[src/rtl/instruction_fetch_unit.sv]
// Fetch stage: owns the PC, issues one request at a time to a variable-latency imem and buffers
// the returned word for IF/ID. Optional perf counters are enabled by defining FETCH_PERF_COUNTERS_EN.
module instruction_fetch_unit #(
   parameter logic [31:0] RESET_PC = 32'h0040_0000,
   parameter logic [31:0] NOP_WORD = 32'h0000_0000
) (
   input  logic        clk,
   input  logic        reset,
   input  logic        stall_in,
   input  logic        redirect_valid,
   input  logic [31:0] redirect_target,
   output logic        imem_req,
   output logic [31:0] imem_addr,
   input  logic        imem_ready,
   input  logic        imem_rvalid,
   input  logic [31:0] imem_rdata,
   output logic [31:0] instruction_out,
   output logic [31:0] pc_plus_4_out,
   output logic        if_id_enable,
   output logic        fetch_valid
`ifdef FETCH_PERF_COUNTERS_EN
   ,
   output logic [31:0] fetched_count,
   output logic [31:0] squashed_count
`endif
);

   typedef enum logic [1:0] {
      S_FETCH = 2'd0,
      S_WAIT  = 2'd1,
      S_HOLD  = 2'd2
   } state_t;

   state_t      state_q, state_d;
   logic [31:0] pc_q, pc_d;
   logic [31:0] buf_instr_q, buf_instr_d;
   logic [31:0] buf_pc4_q, buf_pc4_d;
   logic        fetch_valid_q, fetch_valid_d;
   logic        drop_q, drop_d;
   logic        req_q;
   logic        consume_s;
   logic        squash_s;

   // Next-state: redirect overrides everything; drop marks an in-flight request whose data must be discarded.
   always_comb begin
      state_d       = state_q;
      pc_d          = pc_q;
      buf_instr_d   = buf_instr_q;
      buf_pc4_d     = buf_pc4_q;
      fetch_valid_d = fetch_valid_q;
      drop_d        = drop_q;
      consume_s     = 1'b0;
      squash_s      = 1'b0;
      if (redirect_valid) begin
         pc_d          = redirect_target;
         fetch_valid_d = 1'b0;
         case (state_q)
            S_FETCH: begin
               if (imem_ready) begin
                  drop_d   = 1'b1;
                  state_d  = S_WAIT;
                  squash_s = 1'b1;
               end else begin
                  state_d  = S_FETCH;
               end
            end
            S_WAIT: begin
               squash_s = ~drop_q;
               if (imem_rvalid) begin
                  drop_d  = 1'b0;
                  state_d = S_FETCH;
               end else begin
                  drop_d  = 1'b1;
                  state_d = S_WAIT;
               end
            end
            S_HOLD: begin
               squash_s = fetch_valid_q;
               state_d  = S_FETCH;
            end
            default: begin
               drop_d  = 1'b0;
               state_d = S_FETCH;
            end
         endcase
      end else begin
         case (state_q)
            S_FETCH: begin
               if (imem_ready) begin
                  state_d = S_WAIT;
               end else begin
                  state_d = S_FETCH;
               end
            end
            S_WAIT: begin
               if (imem_rvalid && drop_q) begin
                  drop_d  = 1'b0;
                  state_d = S_FETCH;
               end else if (imem_rvalid) begin
                  buf_instr_d   = imem_rdata;
                  buf_pc4_d     = pc_q + 32'd4;
                  pc_d          = pc_q + 32'd4;
                  fetch_valid_d = 1'b1;
                  state_d       = S_HOLD;
               end else begin
                  state_d = S_WAIT;
               end
            end
            S_HOLD: begin
               if (fetch_valid_q && !stall_in) begin
                  consume_s     = 1'b1;
                  fetch_valid_d = 1'b0;
                  state_d       = S_FETCH;
               end else begin
                  state_d = S_HOLD;
               end
            end
            default: begin
               drop_d  = 1'b0;
               state_d = S_FETCH;
            end
         endcase
      end
   end

   // State and datapath registers with synchronous active-low reset.
   always_ff @(posedge clk) begin
      if (!reset) begin
         state_q       <= S_FETCH;
         pc_q          <= RESET_PC;
         buf_instr_q   <= NOP_WORD;
         buf_pc4_q     <= 32'h0000_0000;
         fetch_valid_q <= 1'b0;
         drop_q        <= 1'b0;
         req_q         <= 1'b1;
      end else begin
         state_q       <= state_d;
         pc_q          <= pc_d;
         buf_instr_q   <= buf_instr_d;
         buf_pc4_q     <= buf_pc4_d;
         fetch_valid_q <= fetch_valid_d;
         drop_q        <= drop_d;
         req_q         <= (state_d == S_FETCH);
      end
   end

`ifdef FETCH_PERF_COUNTERS_EN
   logic [31:0] fetched_q;
   logic [31:0] squashed_q;

   // Performance counters; free-running and wrapping.
   always_ff @(posedge clk) begin
      if (!reset) begin
         fetched_q  <= 32'h0000_0000;
         squashed_q <= 32'h0000_0000;
      end else begin
         fetched_q  <= fetched_q + {31'h0000_0000, consume_s};
         squashed_q <= squashed_q + {31'h0000_0000, squash_s};
      end
   end

   assign fetched_count  = fetched_q;
   assign squashed_count = squashed_q;
`endif

   // The instruction is the only output that sees the redirect combinationally, so a squash never reaches IF/ID.
   assign instruction_out = (fetch_valid_q && !redirect_valid) ? buf_instr_q : NOP_WORD;
   assign pc_plus_4_out   = buf_pc4_q;
   assign if_id_enable    = ~stall_in;
   assign fetch_valid     = fetch_valid_q;
   assign imem_req        = req_q;
   assign imem_addr       = pc_q;

endmodule

[config.mk]
export PLATFORM = asap7
export DESIGN_NAME = instruction_fetch_unit
export DESIGN_NICKNAME = d
export VERILOG_FILES = /design/src/rtl/instruction_fetch_unit.sv
export SDC_FILE = /design/constraint.sdc
export NUM_CORES = 1
export LEC_CHECK = 0
export ABC_CLOCK_PERIOD_IN_PS = 802
export BUFFER_PORTS_ARGS = -buffer_cell BUFx2_ASAP7_75t_R
export CAP_MARGIN = 20
export CORE_UTILIZATION = 50
export CORNER = WC
export CTS_BUF_LIST = BUFx2_ASAP7_75t_R BUFx4_ASAP7_75t_R BUFx8_ASAP7_75t_R
export CTS_CLUSTER_DIAMETER = 8
export DETAILED_ROUTE_END_ITERATION = 12
export GPL_TIMING_DRIVEN = 1
export PLACE_DENSITY = 0.85
export SLEW_MARGIN = 20
export SYNTH_ARGS = -nofsm -noshare
export SYNTH_HDL_FRONTEND = slang
export SYNTH_SLANG_ARGS = --single-unit
[constraint.sdc]
# times in ps, capacitances in fF
create_clock -name clk -period 802 [get_ports clk]
set_input_delay 120.3 -clock clk [delete_from_list [all_inputs] [get_ports clk]]
set_output_delay 120.3 -clock clk [all_outputs]
set_load 2 [all_outputs]
==> flow_summary.json, run 1 <==
{
  "synth_nets": 694,
  "wl_per_cell_microns": 2.13,
  "maxCapViolCount": 0,
  "clock.fmax_mhz": 1840,
  "async_flop_share": 0,
  "status": "complete, no violations",
  "ys.flop_type": "DFFHQNx1",
  "startpoint_type": "flip-flop",
  "final_layout_size_suffix_gt1_frac": 0.424,
  "yosysUniqueCellTypes": 29,
  "start_util": 0.511,
  "finalHoldViolCount": 0,
  "grt_use_total": 0.102,
  "dpl.hpwl_microns": 1320,
  "endpoint_kind": "flip-flop",
  "p_leak_nw": 1140,
  "clk_path_buf_depth": 2,
  "drc": 0,
  "cts_tree": "done",
  "clock_latency_ps": 97,
  "ys_seq_area_frac": 0.387,
  "worst_slew_pin_slew_ps": 227,
  "fin_crit_ps": 542,
  "rsz0062_at_grt": "no",
  "ys_warn_count": 1,
  "cts_num_sinks": 101,
  "tns_ps": 0,
  "ys_top_cells_by_count": "101 x DFFHQNx1, 90 x BUFx2, 74 x INVx1",
  "clk_pin_slew_ps": 47,
  "setup_violations": 0,
  "vias_per_cell": 7.15,
  "cts_resized": 0,
  "min_period_over_period": 0.676,
  "required_ps": 877,
  "syn_area_per_cell_sq_um": 0.122,
  "dr_total_vias": 5818,
  "vdd_drop_max_v": 0.000909,
  "syn_area_sq_um": 76.1,
  "cts_inserted_buffers": 9,
  "cp_max_fo": 51,
  "p_per_area_nw_per_um2": 2610,
  "io_pins": 169,
  "ctsHoldBuffers": 0,
  "area_delta_synth_final_pct": 13.9,
  "floorplan.die_area_sq_um": 206,
  "routed_wl_microns": 1730,
  "crit_start": "state_q[0]$_SDFF_PN0_",
  "cts_max_level": 3,
  "grt_overflow_total": 0,
  "drt_iter0_drc": 184,
  "synth_top_area_share": 0.387,
  "coreArea_sq_um": 149,
  "slew_headroom": 0.289,
  "io_buffers": 168,
  "dr.pass1.iters": 4,
  "synth_seq_cells": 101,
  "grt_max_degree": 61,
  "antennaDiodeCount": 0,
  "hp-class": "input port to flip-flop",
  "die_w_microns": 14.3,
  "fp-row-count": 45,
  "min_from": "redirect_target[18]",
  "yosysMostFrequentCell": "DFFHQNx1",
  "synth_top_area_cell": "DFFHQNx1",
  "clock_skew_ps": 7.36,
  "nets": 789,
  "antenna_left": 0,
  "place.gp.congestion": 0.580,
  "synth_area_leaders": "DFFHQNx1 39%, BUFx2 8.6%, OA211x2 7.8%",
  "fp.dieH_microns": 14.3,
  "crit_arrival_ps": 617,
  "p_total_uw": 227,
  "r2r-start": "state_q[0]$_SDFF_PN0_",
  "drv_slew": 0,
  "grt_pass1_vias": 5535,
  "synthCells": 624,
  "clockRootBuffer": "BUFx4",
  "cts_setup_buffers": 0,
  "worstSetupPathType": "flip-flop to flip-flop",
  "nFillCells": 734,
  "grt_pass1_wl_microns": 2740
}
-- worst paths after layout --
path / to / slack, ps / cells after the start
worst min-delay path: imem_addr[18]$_SDFFE_PN0P_ / 48 / 2
worst max-delay path: buf_instr_q[22]$_SDFFE_PN0P_ / 260 / 6
worst max register to register: buf_instr_q[22]$_SDFFE_PN0P_ / 260 / 6
worst min register to register: pc_plus_4_out[20]$_SDFFE_PN0P_ / 80 / 1
-- cell type report --
cell class | count | area [sq um] | area share
inverters | 74 | 3.24 | 0.0373
clock buffers | 10 | 1.09 | 0.0126
flip-flops and latches | 101 | 29.5 | 0.340
clock inverters | 6 | 0.569 | 0.00656
well taps | 90 | 2.62 | 0.0303
repair buffers | 177 | 13.3 | 0.153
multi-input cells | 356 | 36.5 | 0.421
-- layout by cell type (no fill, tap or decap), types with 9 or more instances in the layout --
cell type	n
OAI21x1	10
AND3x1	22
OA211x2	51
OA21x2	15
BUFx4	9
OR4x1	17
INVx1	74
NOR2x1	53
XNOR2x2	10
DFFHQNx1	101
AO21x1	30
AO22x1	18
OR3x1	18
NAND2x1	43
OR2x2	18
AND2x2	16
AO32x1	11
BUFx2	173
-- kinds of logic after synthesis --
logic type | after synthesis | synth area share
compound gates | 144 | 0.213
xor+xnor | 14 | 0.0301
simple gates | 198 | 0.236
flops | 101 | 0.387
buf+inv | 167 | 0.134
-- critical path: stages, from the launching register on --
cell	delay, ps
DFFHQNx1	106
INVx1	40
AND4x1	93
NAND2x1	101
BUFx6f	84
NAND2x1	33
OA211x2	44
-- sequential cells by signal, summed over array words and instances, names as in the netlist --
register and flops:
fetch_valid 1, drop_q 1, pc_plus_4_out 32, state_q 2
imem_req 1, imem_addr 32, buf_instr_q 32
-- per-stage QoR --
stage / worst slack (ps) / std cells / utilization / hold slack (ps) / area, sq um
2_1_floorplan: 344 / 624 / - / 74.6 / 76.1
3_3_place_gp: 246 / 796 / 0.568 / 76.9 / 84.6
3_5_place_dp: 236 / 798 / 0.571 / 79.0 / 85.0
4_1_cts: 276 / 814 / 0.582 / 44.7 / 86.7
5_1_grt: 248 / 814 / 0.582 / 41.7 / 86.7
6_report: 260 / 814 / 0.582 / 47.6 / 86.7
-- metal layers --
layer / share of wire / track usage / wire length (microns) / up-vias
M6: 0 / 0 / 0 / 0
M2: 0.36 / 0.233 / 620 / 3017
M4: 0.13 / 0.0358 / 230 / 93
M5: 0.040 / 0.0329 / 69 / 0
M7: 0 / 0 / 0 / -
M1: - / - / - / 2236
M3: 0.47 / 0.197 / 813 / 472
-- where the power goes --
part	internal (mW)	switching (mW)	total, mW
combinational	0.0174	0.0160	0.0343
clock	0.0227	0.0417	0.0644
sequential	0.123	0.00504	0.128
Note: power is estimated with default switching activity, not from simulation.
==> run 2, diff against run 1 <==
ABC_CLOCK_PERIOD_IN_PS = 489   (was 802)
CORE_UTILIZATION = 49   (was 50)
PLACE_DENSITY = 0.86   (was 0.85)
clock period = 489 ps   (was 802 ps; I/O delays follow)
==> flow_summary.json, run 2 (synthesis gave the netlist of run 1 again) <==
{
  "antennaDiodeCount": 0,
  "place.gp.congestion": 0.590,
  "clk_path_buf_depth": 2,
  "dr.pass1.iters": 4,
  "cts_resized": 0,
  "rsz0062_at_grt": "no",
  "fp-row-count": 45,
  "maxCapViolCount": 0,
  "routed_wl_microns": 1760,
  "min_period_over_period": 0.967,
  "worst_slew_pin_slew_ps": 187,
  "fin_crit_ps": 473,
  "crit_arrival_ps": 399,
  "floorplan.die_area_sq_um": 209,
  "startpoint_type": "flip-flop",
  "grt_max_degree": 43,
  "io_pins": 169,
  "cts_setup_buffers": 0,
  "start_util": 0.504,
  "endpoint_kind": "primary output",
  "p_per_area_nw_per_um2": 4180,
  "grt_use_total": 0.101,
  "status": "complete, no violations",
  "wl_per_cell_microns": 2.11,
  "fp.dieH_microns": 14.5,
  "die_w_microns": 14.5,
  "drc": 0,
  "clock_skew_ps": 8.12,
  "drv_slew": 0,
  "area_delta_synth_final_pct": 15.5,
  "vias_per_cell": 7.10,
  "grt_pass1_wl_microns": 2740,
  "tns_ps": 0,
  "final_common_cell": "BUFx2",
  "cts_inserted_buffers": 9,
  "clock_latency_ps": 99,
  "p_total_uw": 367,
  "dr_total_vias": 5925,
  "vdd_drop_max_v": 0.00148,
  "nets": 809,
  "postLayoutCoreUtil": 0.583,
  "clockRootBuffer": "BUFx4",
  "ff2ff_setup_slack_ps": 20,
  "final_layout_size_suffix_gt1_frac": 0.440,
  "cts_tree": "done",
  "grt_overflow_total": 0,
  "hp-class": "input port to flip-flop",
  "dpl.hpwl_microns": 1330,
  "setup_violations": 0,
  "cts_max_level": 3,
  "p_leak_nw": 1160,
  "clk_pin_slew_ps": 46,
  "slew_headroom": 0.415,
  "multiInputGateArea_sq_um": 36.5,
  "cts_num_sinks": 101,
  "worstSetupPathType": "flip-flop to primary output",
  "grt_pass1_vias": 5547,
  "nFillCells": 743,
  "finalHoldViolCount": 0,
  "antenna_left": 0,
  "drt_iter0_drc": 181,
  "coreArea_sq_um": 151,
  "regArea_sq_um": 29.5,
  "clock.fmax_mhz": 2120,
  "required_ps": 416,
  "io_buffers": 168,
  "cp_max_fo": 32,
  "final_cell_mix": "191 x BUFx2, 101 x DFFHQNx1, 74 x INVx1, 53 x NOR2x1, 51 x OA211x2",
  "ctsHoldBuffers": 1
}
[run 2: cell count changes in the layout (fill, tap and decap cells not counted)]
cell	before	now
BUFx10	2	0
BUFx2	173	191
BUFx3	1	2
BUFx5	0	3
INVx2	1	2
INVx3	1	2
INVx5	0	1
INVx6	3	0
[run 2: final timing paths]
check,startpoint,end,depth (start not counted)
setup / recovery,fetch_valid$_SDFFE_PP0P_,instruction_out[22],4
hold / removal,redirect_target[20],imem_addr[20]$_SDFFE_PN0P_,3
setup reg to reg,imem_addr[8]$_SDFFE_PN0P_,pc_plus_4_out[23]$_SDFFE_PN0P_,5
hold reg to reg,pc_plus_4_out[20]$_SDFFE_PN0P_,pc_plus_4_out[20]$_SDFFE_PN0P_,1
[run 2: through the flow]
| stage | cells | instance area, sq um | setup slack, ps | hold slack [ps] |
|---|---|---|---|---|
| floorplan | 624 | 76.1 | 31.4 | 74.6 |
| global placement | 816 | 86.2 | 39.7 | 78.5 |
| detailed placement | 816 | 86.2 | 32.9 | 79.3 |
| CTS | 833 | 87.8 | 21.1 | 0.895 |
| global route | 834 | 87.9 | 0.464 | 1.55 |
| finish | 834 | 87.9 | 16.2 | 7.10 |
[run 2: metal layers]
| metal | GRT usage | wire length [microns] |
|---|---|---|
| M2 | 0.227 | 622 |
| M3 | 0.193 | 818 |
| M4 | 0.0439 | 245 |
| M5 | 0.0314 | 71 |
| M6 | 0 | 0 |
| M7 | 0 | 0 |
[run 2: critical path: stages, from the launching register on]
cell	delay, ps
DFFHQNx1	100
OR2x2	41
BUFx5	64
NOR2x1	36
BUFx2	41
[run 2: final cells by class]
class,count,area share
Multi-Input combinational cell,356,0.415
Sequential cell,101,0.335
Timing Repair Buffer,197,0.166
Inverter,74,0.0368
Tap cell,90,0.0299
Clock buffer,10,0.0124
Clock inverter,6,0.00514
[run 2: report_power, final]
part / switching (mW) / internal [mW] / leakage [nW] / total, mW
clock: 0.0641 / 0.0355 / 24.9 / 0.0997
combinational: 0.0284 / 0.0301 / 863 / 0.0594
sequential: 0.00672 / 0.201 / 267 / 0.208
==> run 3, diff against run 2 <==
CORE_MARGIN = 0.75   (was not set)
==> flow_summary.json, run 3 (synthesis gave the netlist of run 1 again) <==
{
  "status": "complete, no violations",
  "clock_latency_ps": 97,
  "rr_worst_depth": 6,
  "finalHoldViolCount": 0,
  "startpoint_type": "flip-flop",
  "fp-row-count": 45,
  "final_layout_size_suffix_gt1_frac": 0.440,
  "cp_max_fo": 12,
  "antenna_left": 0,
  "rsz0062_at_grt": "no",
  "place.gp.congestion": 0.599,
  "clk_pin_slew_ps": 44,
  "io_pins": 169,
  "min_period_over_period": 0.953,
  "p_per_area_nw_per_um2": 4250,
  "drt_iter0_drc": 229,
  "p_total_uw": 375,
  "hp-class": "input port to flip-flop",
  "drt-m2-wl_microns": 593,
  "endpoint_kind": "flip-flop",
  "start_util": 0.504,
  "tns_ps": 0,
  "holdPathStages": 3,
  "fin_crit_ps": 466,
  "drv_slew": 0,
  "cts_setup_buffers": 0,
  "antennaDiodeCount": 0,
  "coreArea_sq_um": 151,
  "required_ps": 566,
  "grt_max_degree": 40,
  "p_leak_nw": 1170,
  "dr_wl_m3_microns": 812,
  "final_common_cell": "BUFx2",
  "grt_use_total": 0.108,
  "cts_inserted_buffers": 9,
  "clock_skew_ps": 7.42,
  "cts_num_sinks": 101,
  "clock.fmax_mhz": 2150,
  "dr_total_vias": 5981,
  "grt_overflow_total": 0,
  "grt_pass1_vias": 5736,
  "wl_per_cell_microns": 2.07,
  "vdd_drop_max_v": 0.00115,
  "drc": 0,
  "cts_tree": "done",
  "nets": 810,
  "worst_slew_pin_slew_ps": 227,
  "dr.pass1.iters": 4,
  "worstSetupPathType": "flip-flop to flip-flop",
  "ff2ff_setup_slack_ps": 23,
  "m4_wirelength_microns": 249,
  "routed_wl_microns": 1730,
  "setup_violations": 0,
  "die_w_microns": 14.0,
  "vias_per_cell": 7.16,
  "nFillCells": 755,
  "fp.dieH_microns": 14.0,
  "area_delta_synth_final_pct": 16.1,
  "crit_arrival_ps": 543,
  "slew_headroom": 0.292,
  "grt_pass1_wl_microns": 2690,
  "final_cell_mix": "191 x BUFx2, 101 x DFFHQNx1, 74 x INVx1, 53 x NOR2x1, 51 x OA211x2",
  "cts_max_level": 3,
  "io_buffers": 168,
  "clk_path_buf_depth": 2,
  "dpl.hpwl_microns": 1300,
  "floorplan.die_area_sq_um": 195,
  "clockRootBuffer": "BUFx4",
  "maxCapViolCount": 0
}
[run 3: final cells by class]
| type | count | area (sq um) | share of cell area |
|---|---|---|---|
| clock buffers | 13 | 1.52 | 0.0172 |
| clock inverters | 3 | 0.219 | 0.00248 |
| inverters | 74 | 3.24 | 0.0366 |
| multi-input cells | 356 | 36.6 | 0.414 |
| flip-flops and latches | 101 | 29.5 | 0.333 |
| well taps | 90 | 2.62 | 0.0297 |
| repair buffers | 198 | 14.7 | 0.167 |
[run 3: final timing paths]
path,from,end
worst max register to register,imem_addr[7]$_SDFFE_PN0P_,imem_addr[31]$_SDFFE_PN0P_
worst min-delay path,redirect_target[20],imem_addr[20]$_SDFFE_PN0P_
worst max-delay path,imem_addr[7]$_SDFFE_PN0P_,imem_addr[31]$_SDFFE_PN0P_
worst min register to register,pc_plus_4_out[20]$_SDFFE_PN0P_,pc_plus_4_out[20]$_SDFFE_PN0P_
[run 3: critical path, stage by stage, from the launching register on]
cell and delay (ps):
DFFHQNx1 89, OR4x1 67, OR4x1 113, BUFx2 62
NOR3x1 25, AND5x1 64, OR3x1 26
[run 3: power by group]
part / internal (mW) / switching, mW / total [mW]
logic: 0.0301 / 0.0285 / 0.0595
registers: 0.201 / 0.00670 / 0.208
clock network: 0.0456 / 0.0617 / 0.107
total: 0.277 / 0.0969 / 0.375
[run 3: metal layers]
| layer | global-route usage | part of all wire | up-vias |
|---|---|---|---|
| M7 | 0 | 0 | - |
| M6 | 0 | 0 | 0 |
| M5 | 0.0395 | 0.043 | 0 |
| M4 | 0.0396 | 0.14 | 93 |
| M3 | 0.216 | 0.47 | 520 |
| M2 | 0.230 | 0.34 | 3091 |
| M1 | - | - | 2277 |
[run 3: through the flow]
stage / utilization / instance area [sq um] / hold slack, ps / setup slack, ps / std cells
2_1_floorplan: - / 76.1 / 74.6 / 31.4 / 624
3_3_place_gp: 0.572 / 86.4 / 81.0 / 37.2 / 817
3_5_place_dp: 0.572 / 86.4 / 81.6 / 32.5 / 817
4_1_cts: 0.584 / 88.2 / 2.05 / 16.4 / 834
5_1_grt: 0.585 / 88.3 / 5.11 / 11.6 / 835
6_report: 0.585 / 88.3 / 9.59 / 23.1 / 835
[run 3: timing repair]
item                                    in CTS  in global routing
hold buffers                                 1                  1
endpoints found under the setup margin       0                  8
hold endpoints to repair                     1                  1
gates resized for setup                      0                  1
